File: src/rtl/pipe_pkg.sv
// Shared pipeline-register definitions: the handshake state encoding and the
// default payload widths used by each stage bundle.
package pipe_pkg;

   typedef enum logic [1:0] {
      PS_EMPTY = 2'd0,
      PS_BUSY  = 2'd1,
      PS_FULL  = 2'd2
   } pipe_state_e;

   localparam int DEFAULT_DATA_W = 32;
   localparam int ISSUE_DATA_W   = 32;
   localparam int EX_DATA_W      = 32;
   localparam int MEM_DATA_W     = 64;

   // Number of entries held in a given state.
   function automatic logic [1:0] state_count(input pipe_state_e s);
      logic [1:0] n;
      case (s)
         PS_EMPTY: n = 2'd0;
         PS_BUSY:  n = 2'd1;
         PS_FULL:  n = 2'd2;
         default:  n = 2'd0;
      endcase
      return n;
   endfunction

endpackage

File: src/rtl/pipe_skid_reg.sv
// Flow-controlled pipeline register with a two-entry skid buffer; ready_o is
// registered so no combinational ready path crosses the stage boundary.
module pipe_skid_reg
   import pipe_pkg::*;
#(
   parameter int DATA_W     = DEFAULT_DATA_W,
   parameter bit CLEAR_DATA = 1'b1
) (
   input  logic              clk,
   input  logic              reset,
   input  logic              flush_i,
   input  logic              valid_i,
   output logic              ready_o,
   input  logic [DATA_W-1:0] data_i,
   output logic              valid_o,
   input  logic              ready_i,
   output logic [DATA_W-1:0] data_o,
   output logic [1:0]        count_o
);

   pipe_state_e       state_r;
   pipe_state_e       state_next_s;
   logic              valid_r;
   logic              ready_r;
   logic [1:0]        count_r;
   logic [DATA_W-1:0] main_r;
   logic [DATA_W-1:0] skid_r;

   logic              in_fire_s;
   logic              out_fire_s;
   logic              load_main_s;
   logic              main_from_skid_s;
   logic              load_skid_s;
   logic              clear_s;

   assign in_fire_s  = valid_i & ready_r;
   assign out_fire_s = valid_r & ready_i;

   // Next-state and register-enable decode; flush overrides every transition.
   always_comb begin
      state_next_s     = state_r;
      load_main_s      = 1'b0;
      main_from_skid_s = 1'b0;
      load_skid_s      = 1'b0;
      clear_s          = 1'b0;
      if (flush_i) begin
         state_next_s = PS_EMPTY;
         clear_s      = CLEAR_DATA;
      end else begin
         case (state_r)
            PS_EMPTY: begin
               if (in_fire_s) begin
                  state_next_s = PS_BUSY;
                  load_main_s  = 1'b1;
               end else begin
                  state_next_s = PS_EMPTY;
               end
            end
            PS_BUSY: begin
               if (in_fire_s && out_fire_s) begin
                  state_next_s = PS_BUSY;
                  load_main_s  = 1'b1;
               end else if (in_fire_s) begin
                  state_next_s = PS_FULL;
                  load_skid_s  = 1'b1;
               end else if (out_fire_s) begin
                  state_next_s = PS_EMPTY;
               end else begin
                  state_next_s = PS_BUSY;
               end
            end
            PS_FULL: begin
               // ready_o is low here, so only the drain path matters
               if (out_fire_s) begin
                  state_next_s     = PS_BUSY;
                  load_main_s      = 1'b1;
                  main_from_skid_s = 1'b1;
               end else begin
                  state_next_s = PS_FULL;
               end
            end
            default: begin
               state_next_s = PS_EMPTY;
            end
         endcase
      end
   end

   // State, registered handshake outputs and payload registers.
   always_ff @(posedge clk or posedge reset) begin
      if (reset) begin
         state_r <= PS_EMPTY;
         valid_r <= 1'b0;
         ready_r <= 1'b0;
         count_r <= 2'd0;
         main_r  <= {DATA_W{1'b0}};
         skid_r  <= {DATA_W{1'b0}};
      end else begin
         state_r <= state_next_s;
         valid_r <= (state_next_s != PS_EMPTY);
         ready_r <= (state_next_s != PS_FULL);
         count_r <= state_count(state_next_s);
         if (clear_s) begin
            main_r <= {DATA_W{1'b0}};
            skid_r <= {DATA_W{1'b0}};
         end else begin
            if (load_main_s) begin
               main_r <= main_from_skid_s ? skid_r : data_i;
            end else begin
               main_r <= main_r;
            end
            if (load_skid_s) begin
               skid_r <= data_i;
            end else begin
               skid_r <= skid_r;
            end
         end
      end
   end

   assign valid_o = valid_r;
   assign ready_o = ready_r;
   assign count_o = count_r;
   assign data_o  = main_r;

endmodule

File: config.mk
export PLATFORM = ihp-sg13g2
export DESIGN_NAME = pipe_skid_reg
export DESIGN_NICKNAME = d
export VERILOG_FILES = /design/src/rtl/pipe_pkg.sv /design/src/rtl/pipe_skid_reg.sv
export SDC_FILE = /design/constraint.sdc
export NUM_CORES = 1
export LEC_CHECK = 0
export BUFFER_PORTS_ARGS = -buffer_cell sg13g2_buf_2
export CAP_MARGIN = 25
export CORE_UTILIZATION = 60
export CTS_CLUSTER_SIZE = 4
export DETAILED_ROUTE_END_ITERATION = 16
export GPL_ROUTABILITY_DRIVEN = 0
export PLACE_DENSITY = 0.95
export SYNTH_ARGS = -nofsm -noshare
export SYNTH_HDL_FRONTEND = slang
export SYNTH_SLANG_ARGS = --single-unit
File: constraint.sdc
create_clock -name clk -period 5.4 [get_ports clk]
set_clock_uncertainty 0.1 [all_clocks]
set_input_delay 1.08 -clock clk [delete_from_list [all_inputs] [get_ports clk]]
set_output_delay 1.08 -clock clk [all_outputs]
set_load 0.01 [all_outputs]
==> reports/results.tsv, run 1 <==
metric	value	unit
status	complete, but fails checks	
violations	fanout limit	
cp_cell_sequence	buf_2 -> nand3b_1 -> nor3_2 -> buf_1 -> buf_1 -> buf_1 -> nand2b_1 -> a21oi_1	
cp.arrival	2.28	ns
fp.coreArea	10580	sq um
r2r-end	skid_r[24]$_DFFE_PP0P_	
power_density	172.5	nW/um^2
peakVddDrop	1318	uV
crit_top_cell	buf_1	
cp_slowest_stage_delay	0.23	ns
cts_tree	built	
fmax	460.8	MHz
die_area	19390	sq um
fin_crit	2.170	ns
grt_pass1_vias	3476	
grt_start_max_net_pins	17	
final_antenna_net_count	0	
cts_resized	0	
holdWs	0.2095	ns
worst_path_max_delay_cell	nor3_2	
drv_fanout	1	
drc_errors	0	
antennaDiodeCount	0	
start_kind	primary input	
r2r_slack	3.75	ns
die_x	139.3	um
seq_area_frac_synth	51.07	%
nets	537	
syn_to_final_growth	14.05	%
critPathMaxFanout	8	
critPathCaptureType	flop	
drv_slew	0	
finalSetupTns	0	ns
r2r-start	count_o[1]$_DFF_PP0_	
hold_viol	0	
drv_cap	0	
cts_max_level	4	
vias_per_cell	6.620	
hp-class	reg2reg	
ctsRootBufferMaster	buf_4	
syn_inst	390	
finalSetupViolations	0	
syn-cell-area	6523	sq um
worstHoldPathCells	2	
grt_pass1_wl	22310	um
grt_usage	10.17	%
yosys_warnings	1	
grt_antenna_before_repair	0	
die_y	139.3	um
yosys_register_bits	68	
worstRegToRegCells	7	
routed_wl	13650	um
worstSkewPairLatency	0.33	ns
clock_sinks	68	
fin_crit_sh	40.18	%
start_util	61.64	%
routed-via-count	3376	
total_leakage_power	0.2454	uW
synth_area_per_cell	16.73	sq um
hold_end	skid_r[26]$_DFFE_PP0P_	
well_tap_count	0	
io_buffers	72	
grt-ovfl-total	0	
rsz0062_at_grt	no	
rows	27	
routedWlPerCell	26.76	um
yosys.cell_types.count	25	
dr.pass1.iters	4	
ctsHoldBuffers	0	
drt_iter0_drc	362	
clock_path_buffers	2	
synth_flop_cell	dfrbpq_1	
ios	73	
slew_headroom	90.33	%
drive_gt1_share	18.04	%
cts_setup_buffers	0	
syn_nets	427	
path_clk_slew	0.03	ns
hpwl	10440	um
cts_buffers	17	
crit_type	in2reg	
hp-start	skid_r[26]$_DFFE_PP0P_	
tightest_slew	0.2424	ns
cp.required	5.51	ns
[metrics by stage]
step	setup WS (ns)	power (uW)	instance area [sq um]	cells	util [%]
final	3.230	1283	7439	510	70.30
after global routing	3.121	1332	7439	510	70.30
after CTS	3.258	1287	7439	510	70.30
after detailed placement	2.946	913.7	6982	481	65.98
after global placement	3.033	905.8	6982	481	65.98
after floorplan	2.824	860.6	6523	390	-
[Yosys cell counts, types with 2 or more instances]
master	n	area, sq um
nand2_1	34	246.8
dfrbpq_1	68	3331
and2_1	2	18.14
nand2b_1	32	290.3
a221oi_1	32	464.5
a21o_1	2	25.40
buf_1	18	130.6
buf_16	3	136.1
inv_1	35	190.5
buf_2	5	45.36
or2_1	2	18.14
nor3_1	64	580.6
buf_8	11	259.5
nand3_1	2	18.14
buf_4	4	58.06
a21oi_1	66	598.8
nor2b_1	2	18.14
[critical path: cells and delay by family]
| family | cells | cell delay (ns) |
|---|---|---|
| AND/OR/NAND/NOR | 3 | 0.51 |
| AO/OA/AOI/OAI | 1 | 0.07 |
| buffers and inverters | 4 | 0.61 |
[registers in the layout, indices dropped and copies added (netlist names)]
signal / count
data_o: 32
skid_r: 32
count_o: 2
valid_o: 1
ready_o: 1
[where the power goes]
group          switching (uW)  internal [uW]  total (uW)
registers                16.0            736         752
logic                    90.5           66.4         157
clock network             144            230         374
[area by class of cell]
class / count / area [sq um]
Multi-Input combinational cell: 246 / 2371
Clock inverter: 12 / 65.32
Inverter: 35 / 190.5
Fill cell: 466 / 3143
Clock buffer: 17 / 391.9
Sequential cell: 68 / 3331
Timing Repair Buffer: 132 / 1089
[how the worst max path moves through the flow]
stage / from / endpoint / slack (ns) / cells past startpoint
after global placement: valid_i / skid_r[24]$_DFFE_PP0P_ / 3.03 / 8
after CTS: valid_i / skid_r[24]$_DFFE_PP0P_ / 3.26 / 8
final: valid_i / skid_r[24]$_DFFE_PP0P_ / 3.23 / 8
after detailed placement: valid_i / skid_r[24]$_DFFE_PP0P_ / 2.95 / 8
after global routing: valid_i / skid_r[24]$_DFFE_PP0P_ / 3.12 / 8
after floorplan: reset / count_o[0]$_DFF_PP0_ / 2.82 / 1
[cell families (layout without fill, tap and decap cells)]
family | count (synthesis) | in the layout | synth area share [%]
and+or+nand+nor | 143 | 143 | 19.14
AOI/OAI and AO/OA | 103 | 103 | 17.22
buffers and inverters | 76 | 196 | 12.57
DFF | 68 | 68 | 51.07
[per-layer routing]
| metal | vias to the layer above | routed length [um] | track usage [%] |
|---|---|---|---|
| Metal1 | 1642 | - | - |
| Metal2 | 1604 | 6957 | 25.71 |
| Metal3 | 130 | 6030 | 15.67 |
| Metal4 | 0 | 662 | 0.6271 |
| Metal5 | - | 0 | 0 |
[layout by cell type (no fill, tap or decap), types with 2 or more instances in the layout]
cell type | synthesis | routed
buf_2 | 5 | 72
dfrbpq_1 | 68 | 68
a21oi_1 | 66 | 66
nor3_1 | 64 | 64
buf_1 | 18 | 60
inv_1 | 35 | 47
nand2_1 | 34 | 34
nand2b_1 | 32 | 32
a221oi_1 | 32 | 32
buf_8 | 11 | 16
and2_1 | 2 | 2
nand3_1 | 2 | 2
nor2b_1 | 2 | 2
a21o_1 | 2 | 2
or2_1 | 2 | 2
(Power assumes the default switching activity.)
==> inputs of run 2 (changes only) <==
CORE_UTILIZATION = 56   (was 60)
PLACE_DENSITY = 0.92   (was 0.95)
clock period = 2.07 ns   (was 5.4 ns; I/O delays follow)
==> reports/results.tsv, run 2 (same netlist as run 1, synthesis figures left out) <==
metric	value	unit
status	complete, but fails checks	
violations	fanout limit	
hp-class	in2reg	
drv_slew	0	
hpwl	10200	um
fp.coreArea	11380	sq um
well_tap_count	0	
peakVddDrop	4345	uV
grt_usage	8.960	%
crit_type	reg2reg	
cp.arrival	1.77	ns
dr.pass1.iters	4	
ctsHoldBuffers	0	
start_util	57.32	%
drive_gt1_share	18.69	%
worstSkewPairLatency	0.33	ns
syn_to_final_growth	15.19	%
nets	546	
total_leakage_power	0.2868	uW
cts_resized	0	
die_area	20430	sq um
fin_crit_sh	81.74	%
layout.cells.most_common	buf_2	
routed-via-count	3257	
drc_errors	0	
rows	28	
finalSetupViolations	0	
io_buffers	72	
rsz0062_at_grt	no	
clock_sinks	68	
cts_buffers	17	
fin_crit	1.692	ns
hold_viol	0	
grt_pass1_wl	20670	um
layoutNonFillerInstCount	519	
design_area	7513	sq um
critPathMaxFanout	8	
slew_headroom	86.97	%
grt_pass1_vias	3276	
grt-ovfl-total	0	
antennaDiodeCount	0	
grt_antenna_before_repair	0	
routed_wl	13020	um
vias_per_cell	6.276	
cts_max_level	4	
cp.required	2.15	ns
grt_start_max_net_pins	17	
placed_area	7056	sq um
ios	73	
clock_path_buffers	2	
drt_iter0_drc	238	
drv_cap	0	
tightest_slew	0.3267	ns
num-fill-cells	553	
start_kind	flop	
setup_ws	0.3779	ns
routedWlPerCell	25.09	um
die_x	142.9	um
final_antenna_net_count	0	
finalSetupTns	0	ns
fmax	591.0	MHz
placed_cells	490	
multi_input_area	2371	sq um
cts_tree	built	
cts_setup_buffers	0	
ctsRootBufferMaster	buf_4	
power_density	444.7	nW/um^2
critPathCaptureType	flop	
ff_latch_area	3331	sq um
final_cell_mix	buf_2, dfrbpq_1, a21oi_1	
dpl_worst_slack	0.4269	ns
drv_fanout	1	
die_y	142.9	um
path_clk_slew	0.03	ns
run 2: cell count changes in the layout (fill, tap and decap cells not counted):
cell / delta
buf_2: +5
buf_1: +4
run 2: layout make-up:
type / count / area share, %
Inverter: 35 / 2.536
Clock inverter: 12 / 0.8694
Sequential cell: 68 / 44.34
Multi-Input combinational cell: 246 / 31.56
Clock buffer: 17 / 5.216
Timing Repair Buffer: 141 / 15.48
run 2: worst paths after layout:
path / depth (start not counted) / endpoint / slack, ns / start
worst max-delay path: 6 / data_o[13]$_DFFE_PP0P_ / 0.38 / count_o[1]$_DFF_PP0_
max in group asynchronous: 4 / skid_r[18]$_DFFE_PP0P_ / 1.01 / reset
worst max register to register: 6 / data_o[13]$_DFFE_PP0P_ / 0.38 / count_o[1]$_DFF_PP0_
worst min-delay path: 3 / skid_r[23]$_DFFE_PP0P_ / 0.16 / data_i[23]
worst min register to register: 2 / skid_r[18]$_DFFE_PP0P_ / 0.21 / skid_r[18]$_DFFE_PP0P_
min in group asynchronous: 2 / skid_r[14]$_DFFE_PP0P_ / 0.36 / reset
run 2: layer usage:
layer | wire length [um] | vias up | track usage (%)
Metal4 | 547 | 2 | 0.04561
Metal3 | 5689 | 113 | 13.56
Metal2 | 6768 | 1482 | 23.38
Metal1 | - | 1660 | -
Metal5 | 14 | - | 0
run 2: where the power goes:
part	internal, uW	switching [uW]
combinational	176	229
sequential	1920	42.9
clock	598	373
total	2700	645
run 2: stage by stage:
stage / utilization [%] / hold slack, ns / power, uW
after detailed placement: 62.01 / 0.1953 / 2386
final: 66.02 / 0.1648 / 3341
after global routing: 66.02 / 0.1399 / 3467
after global placement: 62.01 / 0.1909 / 2367
after floorplan: - / 0.1828 / 2245
after CTS: 66.02 / 0.1541 / 3357
run 2: worst max-delay path, stage by stage (launching register included):
cell and delay, ns:
dfrbpq_1 0.26, nor2b_1 0.34, and2_1 0.19, buf_1 0.18, buf_1 0.20, a221oi_1 0.13
nor3_1 0.14
==> inputs of run 3 (changes only) <==
ABC_AREA = 1   (was not set)
CORE_UTILIZATION = 50   (was 56)
PLACE_DENSITY = 0.88   (was 0.92)
clock period = 1.4 ns   (was 2.07 ns; I/O delays follow)
==> reports/results.tsv, run 3 <==
metric	value	unit
status	complete, but fails checks	
violations	fanout limit	
ctsRootBufferMaster	buf_4	
critPathCaptureType	flop	
synth_flop_cell	dfrbpq_1	
synth_xor_area_share	0	%
cp.required	1.51	ns
yosysTopAreaCell	dfrbpq_1	
tightest_slew	0.2328	ns
well_tap_count	0	
cts_resized	0	
clock_path_buffers	2	
drt_iter0_drc	227	
r2r_slack	0.18	ns
nets	571	
ios	73	
yosys_register_bits	68	
antennaDiodeCount	0	
syn_inst	412	
drc_errors	0	
seq_area_frac_synth	55.49	%
syn_nets	449	
die_y	144.6	um
routed_wl	12040	um
yosys.area_share.simple	31.97	%
hold_viol	0	
routedWlPerCell	22.14	um
grt_pass1_wl	19450	um
yosys_warnings	1	
grt_start_max_net_pins	17	
final_cell_mix	nand2_1, buf_2, dfrbpq_1	
routed-via-count	3070	
critPathMaxFanout	8	
syn-cell-area	6004	sq um
hp-class	in2reg	
die_area	20900	sq um
r2r-end	data_o[5]$_DFFE_PP0P_	
fin_crit_sh	87.15	%
grt.metal4_usage	0.06546	%
fin_crit	1.220	ns
drv_fanout	1	
top_usage_layer	Metal2	
num-fill-cells	603	
start_util	52.06	%
drv_slew	0	
r2r-start	count_o[0]$_DFF_PP0_	
yosys.cell_types.count	12	
synth_area_per_cell	14.57	sq um
ctsHoldBuffers	0	
grt_antenna_before_repair	0	
synth_compound_area_share	4.986	%
synth_comb_area_leader	simple AND/OR/NAND/NOR gates	
worstRegToRegCells	9	
drive_gt1_share	19.30	%
grt_usage	8.138	%
power_density	640.2	nW/um^2
cts_buffers	17	
cts_setup_buffers	0	
worstHoldPathCells	3	
start_kind	flop	
worstSkewPairLatency	0.33	ns
synth_mux_area_share	0	%
grt_pass1_vias	3107	
use_metal2	21.36	%
ys_top_cells_by_area	dfrbpq_1, nand2_1, nand3_1	
final_antenna_net_count	0	
rsz0062_at_grt	no	
hp-start	data_i[5]	
holdWs	0.03543	ns
path_clk_slew	0.03	ns
drv_cap	0	
cts_tree	built	
synth_most_common_cell	nand2_1	
hpwl	9350	um
cts_max_level	4	
synth_top_area_share	55.49	%
finalSetupViolations	0	
die_x	144.6	um
dr.pass1.iters	4	
fp.coreArea	11530	sq um
syn_to_final_growth	21.97	%
hold_end	skid_r[5]$_DFFE_PP0P_	
grt-ovfl-total	0	
clock_sinks	68	
cp.arrival	1.33	ns
fmax	819.6	MHz
finalSetupTns	0	ns
peakVddDrop	11090	uV
layout.cells.most_common	nand2_1	
slew_headroom	90.72	%
gr-usage-metal3	12.26	%
total_leakage_power	0.3026	uW
crit_type	reg2reg	
vias_per_cell	5.643	
rows	28	
io_buffers	72	
synthTopCellsByCount	nand2_1, dfrbpq_1, nand3_1	
-- run 3: changes by cell type after synthesis, sizes merged, moves of 5 or more --
| cell | previous run | this run |
|---|---|---|
| nor2 | 2 | 7 |
| inv | 35 | 41 |
| buf | 41 | 25 |
| nand2 | 34 | 172 |
| nand3 | 2 | 66 |
| nor3 | 65 | 0 |
| a21oi | 67 | 0 |
| a221oi | 32 | 0 |
| o21ai | 1 | 33 |
| nand2b | 32 | 0 |
-- run 3: how the worst max path moves through the flow --
| stage | endpoint | cells after the start | start |
|---|---|---|---|
| 3_3_place_gp | skid_r[9]$_DFFE_PP0P_ | 6 | flush_i |
| 6_report | data_o[5]$_DFFE_PP0P_ | 9 | count_o[0]$_DFF_PP0_ |
| 4_1_cts | data_o[5]$_DFFE_PP0P_ | 9 | count_o[0]$_DFF_PP0_ |
| 3_5_place_dp | data_o[2]$_DFFE_PP0P_ | 9 | ready_i |
| 2_1_floorplan | count_o[0]$_DFF_PP0_ | 1 | reset |
| 5_1_grt | skid_r[9]$_DFFE_PP0P_ | 7 | valid_o$_DFF_PP0_ |
-- run 3: metrics by stage --
step	total power, uW	std cells	worst slack (ns)	area (sq um)	utilization [%]
after floorplan	3079	412	0.2227	6006	-
after global placement	3264	515	0.1107	6866	59.53
after detailed placement	3281	515	0.04382	6866	59.53
after CTS	4720	544	0.1779	7323	63.50
after global routing	4865	544	0.03772	7323	63.50
final	4688	544	0.1799	7323	63.50
-- run 3: cells by family after synthesis --
kind of cell,after synthesis
AOI/OAI and AO/OA,33
DFF,68
and+or+nand+nor,245
buffers and inverters,66
-- run 3: cell type report --
cell class	instances	area [sq um]	share of cell area (%)
timing repair buffer	128	1089	14.87
inverter	41	226.8	3.097
multi-input combinational	278	2219	30.30
clock buffer	17	391.9	5.352
sequential	68	3331	45.49
clock inverter	12	65.32	0.8920
-- run 3: power breakdown --
part / total, uW / internal, uW / switching, uW
logic: 409 / 162 / 247
clock network: 1430 / 885 / 547
registers: 2850 / 2800 / 47.3
total: 4690 / 3850 / 842
-- run 3: metal layers --
metal   wire length [um]  vias up
Metal5                18        -
Metal4               420        2
Metal3              5137      104
Metal2              6468     1362
Metal1                 -     1602
-- run 3: worst max-delay path: stages (launching register included) --
cell,delay (ns)
dfrbpq_1,0.20
inv_1,0.06
nand2_1,0.06
nor2_2,0.08
buf_2,0.13
buf_1,0.18
nand3_1,0.12
nand2_1,0.08
nand2_1,0.06
nand2_1,0.04
